[src/rtl/digi_source_if.sv]
// Bus bundle for digi_source: table-write port, playback control and status.
interface digi_source_if #(
  parameter int DEPTH = 8,
  parameter int TW    = 16
);
  localparam int CW = $clog2(DEPTH) + 1;

  logic          wr_en;
  logic          wr_level;
  logic [TW-1:0] wr_dur;
  logic          wr_ready;
  logic          clr;
  logic          start;
  logic          repeat_en;
  logic          abort;
  logic          q;
  logic          busy;
  logic          done;
  logic [CW-1:0] count;

  modport master (
    output wr_en, wr_level, wr_dur, clr, start, repeat_en, abort,
    input  wr_ready, q, busy, done, count
  );

  modport slave (
    input  wr_en, wr_level, wr_dur, clr, start, repeat_en, abort,
    output wr_ready, q, busy, done, count
  );
endinterface

[src/rtl/digi_source.sv]
// Programmable digital pattern source: a small table of {level, hold} entries
// played back on q, optionally looping, with abort and a completion pulse.
//
// state  | meaning
// IDLE   | q = INIT, table writable, waiting for start
// RUN    | q = level of current entry, hold timer counting down
module digi_source #(
  parameter int DEPTH = 8,
  parameter int TW    = 16,
  parameter bit INIT  = 1'b0
) (
  input logic         clk,
  input logic         rst,
  digi_source_if.slave bus
);
  localparam int CW = $clog2(DEPTH) + 1;
  localparam int IW = $clog2(DEPTH);

  typedef enum logic {S_IDLE, S_RUN} state_t;

  state_t        r_state;
  state_t        w_state_nxt;
  logic          r_lvl [DEPTH];
  logic [TW-1:0] r_dur [DEPTH];
  logic [CW-1:0] r_count;
  logic [IW-1:0] r_idx;
  logic [TW-1:0] r_tmr;
  logic          r_done;

  logic          w_done_nxt;
  logic          w_load_first;
  logic          w_advance;
  logic          w_wr_fire;
  logic          w_tc;
  logic          w_last;
  logic [IW-1:0] w_idx_inc;

  assign bus.wr_ready = (r_state == S_IDLE) && (r_count < CW'(DEPTH));
  // clr wins over a same-cycle write
  assign w_wr_fire    = bus.wr_en && bus.wr_ready && !bus.clr && !rst;
  // dur of 0 or 1 both end the entry after one cycle
  assign w_tc         = (r_tmr <= TW'(1));
  assign w_last       = ({1'b0, r_idx} + CW'(1)) == r_count;
  assign w_idx_inc    = r_idx + IW'(1);

  assign bus.busy  = (r_state == S_RUN);
  assign bus.done  = r_done;
  assign bus.count = r_count;
  assign bus.q     = (r_state == S_RUN) ? r_lvl[r_idx] : INIT;

  // State register and completion pulse
  always_ff @(posedge clk) begin
    if (rst) begin
      r_state <= S_IDLE;
      r_done  <= 1'b0;
    end else begin
      r_state <= w_state_nxt;
      r_done  <= w_done_nxt;
    end
  end

  // Next-state decode: start, per-entry advance, wrap, finish, abort
  always_comb begin
    w_state_nxt  = r_state;
    w_done_nxt   = 1'b0;
    w_load_first = 1'b0;
    w_advance    = 1'b0;
    case (r_state)
      S_IDLE: begin
        if (bus.start && !bus.abort && (r_count != '0)) begin
          w_state_nxt  = S_RUN;
          w_load_first = 1'b1;
        end
      end
      S_RUN: begin
        if (bus.abort) begin
          w_state_nxt = S_IDLE;
        end else if (w_tc) begin
          if (!w_last) begin
            w_advance = 1'b1;
          end else if (bus.repeat_en) begin
            w_load_first = 1'b1;
          end else begin
            w_state_nxt = S_IDLE;
            w_done_nxt  = 1'b1;
          end
        end
      end
      default: w_state_nxt = S_IDLE;
    endcase
  end

  // Entry count: cleared by rst or by clr while idle
  always_ff @(posedge clk) begin
    if (rst) begin
      r_count <= '0;
    end else if ((r_state == S_IDLE) && bus.clr) begin
      r_count <= '0;
    end else if (w_wr_fire) begin
      r_count <= r_count + CW'(1);
    end
  end

  // Pattern table storage; contents survive rst, clr and abort
  always_ff @(posedge clk) begin
    if (w_wr_fire) begin
      r_lvl[r_count[IW-1:0]] <= bus.wr_level;
      r_dur[r_count[IW-1:0]] <= bus.wr_dur;
    end
  end

  // Entry index and hold down-counter
  always_ff @(posedge clk) begin
    if (rst) begin
      r_idx <= '0;
      r_tmr <= '0;
    end else if (w_load_first) begin
      r_idx <= '0;
      r_tmr <= r_dur[0];
    end else if (w_advance) begin
      r_idx <= w_idx_inc;
      r_tmr <= r_dur[w_idx_inc];
    end else if (r_state == S_RUN) begin
      r_tmr <= r_tmr - TW'(1);
    end
  end
endmodule

[src/flat_wrapper.sv]
// flat-port wrapper written by rule: the top's interface ports become plain ports
module digi_source_flat 
#(
  parameter int DEPTH = 8,
  parameter int TW    = 16,
  parameter bit INIT  = 1'b0
)
  (clk, rst, bus_wr_en, bus_wr_level, bus_wr_dur, bus_clr, bus_start, bus_repeat_en, bus_abort, bus_wr_ready, bus_q, bus_busy, bus_done, bus_count);
  digi_source_if #(.DEPTH(DEPTH), .TW(TW)) bus_i ();
  input logic clk;
  input logic rst;
  input wire logic [$bits(bus_i.wr_en)-1:0] bus_wr_en;
  input wire logic [$bits(bus_i.wr_level)-1:0] bus_wr_level;
  input wire logic [$bits(bus_i.wr_dur)-1:0] bus_wr_dur;
  input wire logic [$bits(bus_i.clr)-1:0] bus_clr;
  input wire logic [$bits(bus_i.start)-1:0] bus_start;
  input wire logic [$bits(bus_i.repeat_en)-1:0] bus_repeat_en;
  input wire logic [$bits(bus_i.abort)-1:0] bus_abort;
  output wire logic [$bits(bus_i.wr_ready)-1:0] bus_wr_ready;
  output wire logic [$bits(bus_i.q)-1:0] bus_q;
  output wire logic [$bits(bus_i.busy)-1:0] bus_busy;
  output wire logic [$bits(bus_i.done)-1:0] bus_done;
  output wire logic [$bits(bus_i.count)-1:0] bus_count;
  assign bus_i.wr_en = bus_wr_en;
  assign bus_i.wr_level = bus_wr_level;
  assign bus_i.wr_dur = bus_wr_dur;
  assign bus_i.clr = bus_clr;
  assign bus_i.start = bus_start;
  assign bus_i.repeat_en = bus_repeat_en;
  assign bus_i.abort = bus_abort;
  assign bus_wr_ready = bus_i.wr_ready;
  assign bus_q = bus_i.q;
  assign bus_busy = bus_i.busy;
  assign bus_done = bus_i.done;
  assign bus_count = bus_i.count;
  digi_source #(.DEPTH(DEPTH), .TW(TW), .INIT(INIT)) u_core (.clk(clk), .rst(rst), .bus(bus_i));
endmodule
[config.mk]
export PLATFORM = asap7
export DESIGN_NAME = digi_source_flat
export DESIGN_NICKNAME = d
export VERILOG_FILES = /design/src/rtl/digi_source_if.sv /design/src/rtl/digi_source.sv /design/src/flat_wrapper.sv
export SDC_FILE = /design/constraint.sdc
export NUM_CORES = 1
export LEC_CHECK = 0
export ABC_CLOCK_PERIOD_IN_PS = 340
export BUFFER_PORTS_ARGS = -buffer_cell BUFx2_ASAP7_75t_R
export CORE_ASPECT_RATIO = 1.4
export CORE_MARGIN = 2.5
export CORE_UTILIZATION = 40
export CORNER = TC
export DETAILED_ROUTE_END_ITERATION = 10
export GPL_TIMING_DRIVEN = 1
export SYNTH_ARGS = -nofsm -noshare
export SYNTH_HDL_FRONTEND = slang
export SYNTH_SLANG_ARGS = --single-unit
export TNS_END_PERCENT = 30
[constraint.sdc]
# times in ps, capacitances in fF
create_clock -name clk -period 340 [get_ports clk]
set_input_delay 102 -clock clk [delete_from_list [all_inputs] [get_ports clk]]
set_output_delay 102 -clock clk [all_outputs]
set_load 2 [all_outputs]
* Yosys cells after proc, flatten, opt, wreduce, memory -nomap -nowiden
Memories as Yosys holds them, arrays and structs flattened. A register that Yosys moved wholly into a read port is not among the register bits.
Index checks and enable logic that the tools add are counted.
** Word-level totals
- Flip-flop bits (word level) :: 25
- RAM bits :: 136
- Input port bits :: 24
- Output and inout port bits :: 8
- Word-level logic and storage cells :: 55
- Memories :: 2
** Cells by class
- Add/sub/neg operators :: 4
- Magnitude comparators :: 2
- Equality and inequality tests :: 1
- Multiplexer cells :: 23
- Bitwise logic cells :: 3
- Reduce and logical (&&, ||, !) cells :: 15
** Memories
- u_core.r_dur :: depth 8, width 16, rd ports 2, clocked after Yosys merged registers in 0, wr ports 1, line digi_source.sv:24 : logic [TW-1:0] r_dur [DEPTH];
- u_core.r_lvl :: depth 8, width 1, rd ports 1, clocked after Yosys merged registers in 1, wr ports 1, line digi_source.sv:23 : logic r_lvl [DEPTH];
** Operator list (count)
- two-way mux 16 bit :: 3
- <= comparator 16 x 1 -> 1 bit, second input constant :: 1
- two-way mux 1 bit :: 16
- subtractor 16 x 1 -> 16 bit, second input constant :: 1
- logical AND 1 bit :: 7
- two-way mux 3 bit :: 2
- OR reduction 5 bit :: 1
- adder 3 x 1 -> 4 bit, second input constant :: 1
- adder 4 x 1 -> 4 bit, second input constant :: 1
- == test 4 bit :: 1
- less-than comparator 4 bit, second input constant :: 1
- case mux 1 bit (2 select lines) :: 2
- nonzero test 4 bit :: 1
- OR reduction 2 bit :: 2
- adder 3 x 1 -> 3 bit, second input constant :: 1
- zero test 1 bit :: 3
- inverter 1 bit :: 3
- nonzero test 3 bit :: 1

* Logic depth before layout (Yosys ltp)
Gate-level depths: netlist (run 1).
- Depth after elaboration :: 8
- Gate-level depth with buffers :: 10
- Gate-level depth less buffers :: 6

* Least setup slack after synthesis (run 1)
No wires, ideal clock.
- Path kind :: input to register
- Start point :: in rst
- End point :: mem u_core.r_dur[4][3]
- Library setup time :: 18.3 ps
- Arrival :: 327.3 ps
- Required time :: 321.7 ps
- Path slack :: -5.6 ps
- Stages :: 7
- Path buffers :: 3
- Cells stage by stage :: BUFx2 -> OR5x1 -> OR3x1 -> BUFx2 -> BUFx2 -> NAND2x1 -> OA21x2
** On the way
- Longest elaborated chain between the ends :: 4
** RTL lines
- from (decl) :: line flat_wrapper.sv:11 : input logic rst;
- zero test 1 bit :: line digi_source.sv:40 : assign w_wr_fire = bus.wr_en && bus.wr_ready && !bus.clr && !rst;
- logical AND 1 bit :: line digi_source.sv:40
- two-way mux 1 bit :: line digi_source.sv:106 : if (w_wr_fire) begin
- two-way mux 1 bit (implied by the code) :: line digi_source.sv:108 : r_dur[r_count[IW-1:0]] <= bus.wr_dur;
- to (decl) :: line digi_source.sv:24
Every way passes these cells.

==> results of run 1 <==
metal layers:
layer  vias to the layer above  share of wire [%]  track usage, %
M4                          41                5.9            1.61
M1                        3123                  -               -
M3                         331                 51            13.7
M5                           2                2.1            1.82
M2                        4468                 41            14.3
M6                           0                  0               0
M7                           -                  0               0
layout by cell type, fill, tap and decap left out, types with 15 or more instances in the layout:
cell type and n:
OA211x2 19, INVx1 27, OAI21x1 27, OR3x1 43, BUFx6f 15, AO21x1 120
NAND2x1 70, OA21x2 58, AND3x1 15, NOR2x1 96, BUFx10 21, DFFHQNx1 161
BUFx3 56, BUFx2 29, AND2x2 27, OAI22x1 18
worst register-to-register path: cells and delay by family, from the launching register on:
family	cells	stage delay [ps]
compound gates	5	169
flops	1	75
buf+inv	2	69
simple gates	1	16
cells by family (layout without fill, tap and decap cells):
group	count (synthesis)	after routing	synth area share [%]
buf+inv	101	163	6.06
compound gates	300	300	28.8
flops	164	164	41.1
simple gates	285	285	22.2
xor+xnor	14	14	1.93
stage by stage:
step	TNS, ps	hold slack [ps]	std cells	setup slack, ps	power, mW
2_1_floorplan	-4.79	50.3	864	-4.72	0.889
3_3_place_gp	-0.237	52.9	1043	-0.237	0.927
3_5_place_dp	-0.428	53.5	1043	-0.428	0.927
4_1_cts	-45.2	42.3	1074	-45.2	1.44
5_1_grt	-134	41.8	1074	-53.0	1.47
6_report	-43.4	46.7	1074	-38.4	1.44
state kept, by name, summed over array words and instances, names as in the netlist, named ones only:
name and count:
u_core.r_dur 128, u_core.r_tmr 16, u_core.r_lvl 8, u_core.bus.count 4, u_core.r_idx 3, u_core.bus.busy 1, u_core.bus.done 1
cells in the mapped netlist:
master / count / share of area [%]
OR4x1: 3 / 0.26
AOI21x1: 7 / 0.70
AO221x1: 4 / 0.50
NAND2x2: 2 / 0.25
NOR2x1: 96 / 7.2
BUFx12f: 1 / 0.23
OA222x2: 8 / 1.2
BUFx2: 60 / 3.8
BUFx3: 6 / 0.45
AOI22x1: 2 / 0.25
XOR2x2: 2 / 0.28
AND2x4: 1 / 0.13
OR2x2: 7 / 0.53
BUFx6f: 4 / 0.50
AND4x1: 11 / 0.96
AND5x1: 2 / 0.20
AO31x2: 6 / 1.2
NOR3x1: 2 / 0.28
AOI211x1: 5 / 0.75
DFFHQNx1: 164 / 41
AO22x1: 3 / 0.34
AND3x1: 15 / 1.1
INVx1: 30 / 1.1
AO21x1: 120 / 9.0
OAI22x1: 18 / 2.3
OAI21x1: 27 / 2.7
XNOR2x2: 12 / 1.7
AO32x1: 8 / 0.80
NAND2x1: 71 / 5.3
OA211x2: 19 / 1.9
OR5x1: 2 / 0.20
OR3x1: 43 / 3.2
AOI221x1: 3 / 0.53
OA21x2: 58 / 5.1
OA22x2: 12 / 1.5
AND2x2: 27 / 2.0
NAND3x1: 3 / 0.41
final cells by class:
type                    instances  area share, %
multi-input cells             599           47.3
clock inverters                 4          0.246
inverters                      30           1.04
repair buffers                102           7.38
well taps                     148           3.32
clock buffers                  27           3.93
flip-flops and latches        164           36.8
power by group through the flow:
stage               clock (mW)  sequential, mW  combinational (mW)
floorplan                    0           0.693               0.195
global route             0.548           0.684               0.238
global placement             0           0.700               0.227
CTS                      0.531           0.682               0.229
detailed placement           0           0.700               0.227
finish                   0.526           0.682               0.229
worst paths after layout:
kind                                                    start                            end  slack [ps]  depth (start not counted)
worst max-delay path                                     flop                          bus_q         -38                          5
worst min-delay path                                bus_abort     u_core.bus.done$_SDFF_PP0_          47                          3
worst max register to register   u_core.r_idx[1]$_SDFFE_PP0P_  u_core.r_tmr[15]$_SDFFE_PP0P_          -3                          8
worst min register to register  u_core.r_dur[1][13]$_DFFE_PP_  u_core.r_dur[1][13]$_DFFE_PP_          53                          1
repair_timing:
| action | CTS | global route |
|---|---|---|
| endpoints found under the setup margin | 4 | 18 |
| pin swaps | 8 | 6 |
| gates resized for setup | 5 | 8 |
==> out/metrics.yaml, run 1 <==
run_status:
  status: "finished with violations"
  violations: "negative setup slack"
power_and_ir_drop:
  p_sw_mw: 0.352
  power_density_mw_per_mm2: 11000
  internal_power_mw: 1.08
  combPwrFrac_pct: 15.9
  p_leak_nw: 130
  power_frac_seq_pct: 47.5
  vdd_drop_max_v: 0.00367
  clkPwrFrac_pct: 36.6
  power_switching_share_pct: 24.5
flow_run:
  maxCapViolCount: 0
floorplan:
  die_area_um2: 489
  die_w_um: 19.4
  start_util_pct: 40.6
  die-height_um: 25.2
  std_cell_rows: 74
  core_area_um2: 287
  io_pins: 32
worst_setup_path:
  start_kind: "flop"
  path_delay_family: "flip-flops"
  crit_required_ps: 238
  slowest_stage: "DFFHQNx2"
  crit_chain: "NAND2x1, OA211x2, OR3x1, AND3x1, BUFx3"
  path_class: "flop to output pin"
  path_max_fanout: 8
  slowest_delay_ps: 74
  worst-path-buf-inv: 1
  end_kind: "output pin"
  crit_arrival_ps: 276
cts:
  ctsRootBufferMaster: "BUFx4"
  cts_buffers: 17
  cts_setup_buffers: 0
  clock-sinks: 164
  htreeDepth: 4
  clock_latency_ps: 86
  clkTransAtPathRegs_ps: 16
  hold_buffers: 0
  cts_tree: "built"
  clock_path_buffers: 2
timing:
  hold_viol: 0
  fmax_mhz: 2640
  tightest_slew_ps: 89.8
  finalCritPeriodShare_pct: 111
  rsz0062_at_grt: "true"
  clock_skew_ps: 5.37
  finalSetupViolCount: 4
  finalCriticalPeriod_ps: 378
  slew-limit-headroom_pct: 71.9
  postLayoutSetupSlackWorst_ps: -38.4
  drv_slew: 0
routing:
  routedWlPerCell_um: 2.48
  drtAntennaViolNets: 0
  m3WireLength_um: 1360
  wl_m2_um: 1090
  num_vias: 7965
  wirelength_um: 2670
  drt_iter0_markers: 147
  wl_m4_um: 158
  viasPerCell: 7.42
  firstDrtPassIters: 4
  drc: 0
final_layout:
  seq_area_um2: 47.9
  fillers: 1416
  antenna_cells: 0
  fin_nets: 938
  synthToLayoutAreaGrowth_pct: 11.8
  fin_area_um2: 130
  multi_input_area_um2: 61.6
  final_core_util_pct: 45.3
  final_layout_size_suffix_gt1_share_pct: 31.7
place:
  dpl-instance-area_um2: 124
  hpwl_um: 1950
  numPortBuffers: 31
  place_congestion: 0.560
logic_synthesis:
  synth-seq-cells: 164
  synthesis.instances: 864
  synth_seq_area_share_pct: 41.1
  syn_nets: 888
  synth_cell_type_count: 37
  syn_area_um2: 116
  syn_avg_cell_area_um2: 0.135
  yosysWarningCount: 1
min_path:
  worstHoldPathType: "input port to flop"
grt:
  grt_pass1_vias: 7020
  grtUsageTotal_pct: 6.52
  grt_pass1_wl_um: 4010
  overflow: 0
  grt_max_degree: 26
(Power assumes the default switching activity.)
==> inputs of run 2 (changes only) <==
Settings changed: CORE_UTILIZATION 40 to 56, PLACE_DENSITY set to 0.78.
==> run 2 against run 1 <==
The flow still finishes with violations (negative setup slack). Global-route usage up 1.7 points. Clock skew increased by 3.3 ps. Register-to-register slack worse by 5 ps. Setup slack worse by 1.6 ps. Utilization rose by 19 points. Critical endpoint unchanged. Final cell count shrank 3.0%. Sequential cell count stayed put. Worst hold slack got worse by 20 ps. Largest cell class unchanged. Fmax down 0.43%. Combinational power down 2%.
==> out/metrics.yaml, run 2 (synthesis gave the netlist of run 1 again) <==
run_status:
  status: "finished with violations"
  violations: "negative setup slack"
timing:
  finalCritPeriodShare_pct: 112  # +0.48 points
  clock_skew_ps: 8.63  # +3.26 ps
  rsz0062_at_grt: "true"
  tightest_slew_ps: 104  # +14.2 ps
  drv_slew: 0  # unchanged
  hold_ws_ps: 26.8  # -19.9 ps
  postLayoutSetupSlackWorst_ps: -40.0  # -1.62 ps
  hold_viol: 0  # unchanged
  finalCriticalPeriod_ps: 380  # +1.62 ps
  fmax_mhz: 2630  # -0.43%
  setup_tns_ps: -47.8  # -4.33 ps
  slew-limit-headroom_pct: 67.5  # -4.4 points
  finalSetupViolCount: 2  # -2
routing:
  num_vias: 8028  # +0.79%
  drtAntennaViolNets: 0  # unchanged
  drc: 0  # unchanged
  routedWlPerCell_um: 2.47  # -0.49%
  drt_iter0_markers: 260  # +77%
  firstDrtPassIters: 4  # unchanged
  viasPerCell: 7.70  # +3.9%
  wirelength_um: 2570  # -3.5%
final_layout:
  seq_area_um2: 47.9  # about the same
  final_core_util_pct: 64.4  # +19 points
  synthToLayoutAreaGrowth_pct: 12.0
  antenna_cells: 0  # unchanged
  final_common_cell: "DFFHQNx1"
  fin_nets: 929  # -0.96%
  largest_register_ffs: 128  # unchanged
  mostFrequentLayoutCells: "DFFHQNx1, AO21x1, NOR2x1"
  multi_input_area_um2: 61.8  # +0.47%
  fillers: 969  # -32%
  fin_area_um2: 130  # +0.13%
  final_layout_size_suffix_gt1_share_pct: 31.5  # -0.27 points
worst_setup_path:
  reg2reg_from: "u_core.bus.count[2]$_SDFFE_PP0P_"
  path_max_fanout: 8  # unchanged
  crit_arrival_ps: 278  # +2 ps
  crit_required_ps: 238  # about the same
  start_kind: "flop"
  path_class: "flop to output pin"
  end_kind: "output pin"
grt:
  grt_max_degree: 35  # +35%
  overflow: 0  # unchanged
  grtUsageTotal_pct: 8.19  # +1.7 points
  grt_pass1_wl_um: 3990  # -0.52%
  grt_pass1_vias: 7582  # +8.0%
floorplan:
  start_util_pct: 57.5  # +17 points
  die-height_um: 22.1  # -12%
  die_w_um: 17.2  # -11%
  io_pins: 32  # unchanged
  core_area_um2: 202  # -29%
  std_cell_rows: 62  # -16%
  die_area_um2: 379  # -22%
power_and_ir_drop:
  power_density_mw_per_mm2: 11600  # +5.0%
  finalPower_mw: 1.51  # +5.1%
  vdd_drop_max_v: 0.00531  # +45%
  p_leak_nw: 131  # +0.30%
cts:
  cts_buffers: 17  # unchanged
  hold_buffers: 0  # unchanged
  clkTransAtPathRegs_ps: 19  # +3 ps
  htreeDepth: 4  # unchanged
  clock_latency_ps: 89  # +3 ps
  ctsRootBufferMaster: "BUFx4"
  cts_tree: "built"
  clock_path_buffers: 2  # unchanged
  clock-sinks: 164  # unchanged
place:
  dpl-instance-area_um2: 123  # -1.5%
  numPortBuffers: 31  # unchanged
  place_congestion: 0.586  # +4.6%
  hpwl_um: 1880  # -3.8%
flow_run:
  maxCapViolCount: 0  # unchanged
min_path:
  worstHoldPathType: "input port to flop"
  holdCritStartpoint: "rst"
run 2: cell types whose count changed in the layout (fill, tap and decap cells not counted), sizes merged:
cell,delta
OA21,+1
INV,+4
BUF,-15
CKINVDC,+2
run 2: worst max-delay path, stage by stage, from the launching register on:
cell	delay, ps
DFFHQNx2	75
NAND2x1	13
OA211x2	36
OR3x1	29
AND3x1	17
BUFx3	19
run 2: layer usage:
layer	wire, um	GRT usage, %	up-vias
M1	-	-	3108
M2	889	17.0	4409
M3	1380	18.2	459
M4	236	1.79	50
M5	69	2.43	2
M6	0	0	0
M7	0	0	-
run 2: worst paths after layout:
| path | cells after the start | end | slack (ps) |
|---|---|---|---|
| worst max-delay path | 5 | bus_q | -40 |
| worst min-delay path | 2 | u_core.bus.count[0]$_SDFFE_PP0P_ | 27 |
| worst max register to register | 8 | u_core.r_tmr[5]$_SDFFE_PP0P_ | -8 |
| worst min register to register | 1 | u_core.r_dur[1][13]$_DFFE_PP_ | 52 |
run 2: power breakdown:
| part | total (mW) | leakage (nW) | switching [mW] | internal (mW) |
|---|---|---|---|---|
| Clock | 0.605 | 9.65 | 0.249 | 0.355 |
| Combinational | 0.225 | 84.9 | 0.0916 | 0.133 |
| Sequential | 0.680 | 35.9 | 0.0405 | 0.640 |
run 2: repair_timing:
action                     CTS  global route
pin swaps                   10             3
setup buffers                1             2
gates resized for setup      5            10
setup endpoints to repair   12            23
cloned                       0             1
hold endpoints to repair     0             0
run 2: layout make-up:
class / count / share of cell area, %
flip-flops and latches: 164 / 36.7
inverters: 30 / 1.04
clock inverters: 10 / 1.20
repair buffers: 92 / 6.72
well taps: 124 / 2.77
multi-input cells: 600 / 47.5
clock buffers: 22 / 4.08
run 2: metrics by stage:
step	setup WS (ps)	cells
2_1_floorplan	-4.72	864
3_3_place_gp	1.11	1006
3_5_place_dp	-2.42	1006
4_1_cts	-42.5	1039
5_1_grt	-51.1	1042
6_report	-40.0	1042
==> inputs of run 3 (changes only) <==
Settings changed: SETUP_SLACK_MARGIN set to 50.0.
==> run 3 against run 2 <==
The run still ends with negative setup slack unresolved. Worst hold slack better by 23 ps. Register-to-register slack better by 11 ps. Non-clock buffer count is 42 higher. Combinational power is 8.9% higher. Sequential share of layout area is 3.4 points lower. Clock-buffer cell count is 4 higher. Routed wire length is 10% higher. Critical path type unchanged. Largest cell class unchanged.
==> out/metrics.yaml, run 3 (synthesis gave the netlist of run 1 again) <==
final_layout:
  synthToLayoutAreaGrowth_pct: 23.3
  fillers: 859  # -11%
  final_layout_size_suffix_gt1_share_pct: 48.1  # +17 points
  final_common_cell: "DFFHQNx1"
  largest_register_ffs: 128  # unchanged
  antenna_cells: 0  # unchanged
  fin_area_um2: 144  # +10%
  mostFrequentLayoutCells: "DFFHQNx1, AO21x1, NOR2x2"
  fin_nets: 972  # +4.6%
routing:
  drc: 0  # unchanged
  firstDrtPassIters: 4  # unchanged
  drtAntennaViolNets: 0  # unchanged
  num_vias: 8633  # +7.5%
  wirelength_um: 2840  # +10%
  drt_iter0_markers: 248  # -4.6%
  viasPerCell: 7.96  # +3.4%
  routedWlPerCell_um: 2.62  # +5.9%
worst_setup_path:
  start_kind: "flop"
  r2r_cells: 8  # unchanged
  path_class: "flop to output pin"
  r2r_slack_ps: 3  # +11 ps
  path_max_fanout: 8  # unchanged
  end_kind: "output pin"
  r2r-end: "u_core.r_tmr[6]$_SDFFE_PP0P_"
  crit_required_ps: 238  # about the same
  reg2reg_from: "u_core.r_idx[1]$_SDFFE_PP0P_"
  crit_arrival_ps: 277  # about the same
timing:
  rsz0062_at_grt: "true"
  hold_viol: 0  # unchanged
  finalSetupViolCount: 1  # -1
  drv_slew: 0  # unchanged
  tightest_slew_ps: 89.5  # -14.4 ps
  fmax_mhz: 2640  # +0.38%
  setup_tns_ps: -38.6  # +9.21 ps
  clock_skew_ps: 6.07  # -2.56 ps
  slew-limit-headroom_pct: 72.0  # +4.5 points
  finalCritPeriodShare_pct: 111  # -0.43 points
  postLayoutSetupSlackWorst_ps: -38.6  # +1.45 ps
  finalCriticalPeriod_ps: 379  # -1.45 ps
run_status:
  violations: "negative setup slack"
  status: "finished with violations"
min_path:
  worstHoldEndpoint: "u_core.r_lvl[5]$_DFFE_PP_"
  holdCritStartpoint: "bus_wr_level"
  worstHoldPathType: "input port to flop"
  min_path_cells: 2  # unchanged
grt:
  m3_usage_pct: 18.2  # +0.055 points
  grt_use_m4_pct: 2.42  # +0.63 points
  grtUsageTotal_pct: 8.29  # +0.10 points
  grt_pass1_vias: 7607  # +0.33%
  overflow: 0  # unchanged
  grt_use_m2_pct: 17.3  # +0.32 points
  grt_pass1_wl_um: 4060  # +1.6%
  grt-busiest-layer: "M3"
  grt_max_degree: 34  # -2.9%
cts:
  clock-sinks: 164  # unchanged
  ctsRootBufferMaster: "BUFx4"
  clkTransAtPathRegs_ps: 16  # -3 ps
  cts_tree: "built"
  cts_buffers: 17  # unchanged
  clock_latency_ps: 86  # -3 ps
  htreeDepth: 4  # unchanged
  clock_path_buffers: 2  # unchanged
  hold_buffers: 0  # unchanged
power_and_ir_drop:
  finalPower_mw: 1.47  # -2.8%
  p_leak_nw: 160  # +23%
  power_density_mw_per_mm2: 10200  # -12%
  vdd_drop_max_v: 0.00469  # -12%
floorplan:
  die_w_um: 17.2  # unchanged
  std_cell_rows: 62  # unchanged
  die_area_um2: 379  # unchanged
  start_util_pct: 57.5  # unchanged
  core_area_um2: 202  # unchanged
  die-height_um: 22.1  # unchanged
  io_pins: 32  # unchanged
place:
  pre_cts_ws_ps: -2.85  # -0.430 ps
  dpl-instance-area_um2: 123  # +0.63%
  hpwl_um: 1880  # about the same
  numPortBuffers: 31  # unchanged
  place_congestion: 0.592  # +1.0%
flow_run:
  maxCapViolCount: 0  # unchanged
==> run 3: changes by cell type in the layout (fill, tap and decap cells not counted), sizes merged <==
cell and change:
INV -3, BUF +46, AND2 +1, CKINVDC -2
==> run 3: report_power, final <==
group          internal [mW]  switching (mW)
Sequential             0.642          0.0532
Clock                  0.312           0.216
Combinational          0.147          0.0982
Total                   1.10           0.367
==> run 3: how the worst max path moves through the flow <==
stage,start,to,slack [ps],depth (start not counted)
final,flop,bus_q,-39,5
after global routing,flop,bus_q,-50,5
after CTS,flop,bus_q,-39,5
after global placement,bus_wr_en,u_core.r_dur[5][8]$_DFFE_PP_,-0.8,7
after detailed placement,bus_wr_en,u_core.r_dur[7][5]$_DFFE_PP_,-3,7
after floorplan,rst,u_core.r_dur[4][10]$_DFFE_PP_,26,7
==> run 3: repair_timing <==
item / 4_1_cts / 5_1_grt
endpoints found under the setup margin: 148 / 148
gates cloned: 6 / 6
gates resized for setup: 57 / 154
pin swaps: 30 / 72
setup buffers: 13 / 28
==> run 3: layout make-up <==
cell class / instances / area [um2] / area share [%]
sequential: 164 / 47.9 / 33.3
timing repair buffer: 134 / 15.5 / 10.8
inverter: 30 / 1.53 / 1.07
clock inverter: 5 / 0.365 / 0.254
tap: 124 / 3.62 / 2.52
clock buffer: 26 / 5.09 / 3.54
multi-input combinational: 601 / 69.6 / 48.5
==> run 3: routing by layer <==
layer	wire length [um]	part of all wire [%]
M5	71	2.5
M7	0	0
M3	1520	53
M2	936	33
M6	0	0
M4	311	11
==> run 3: metrics by stage <==
step	utilization, %	std cells	hold WS [ps]
after floorplan	-	864	50.0
after global placement	60.9	1000	51.9
after detailed placement	60.9	1000	53.4
after CTS	65.3	1050	46.9
after global routing	70.9	1084	44.3
final	70.9	1084	49.3
==> run 3: worst max-delay path, cell delays in order, from the launching register on <==
cell      delay [ps]
DFFHQNx2          74
NAND2x1           12
OA211x2           39
OR3x1             29
AND3x1            17
BUFx3             19
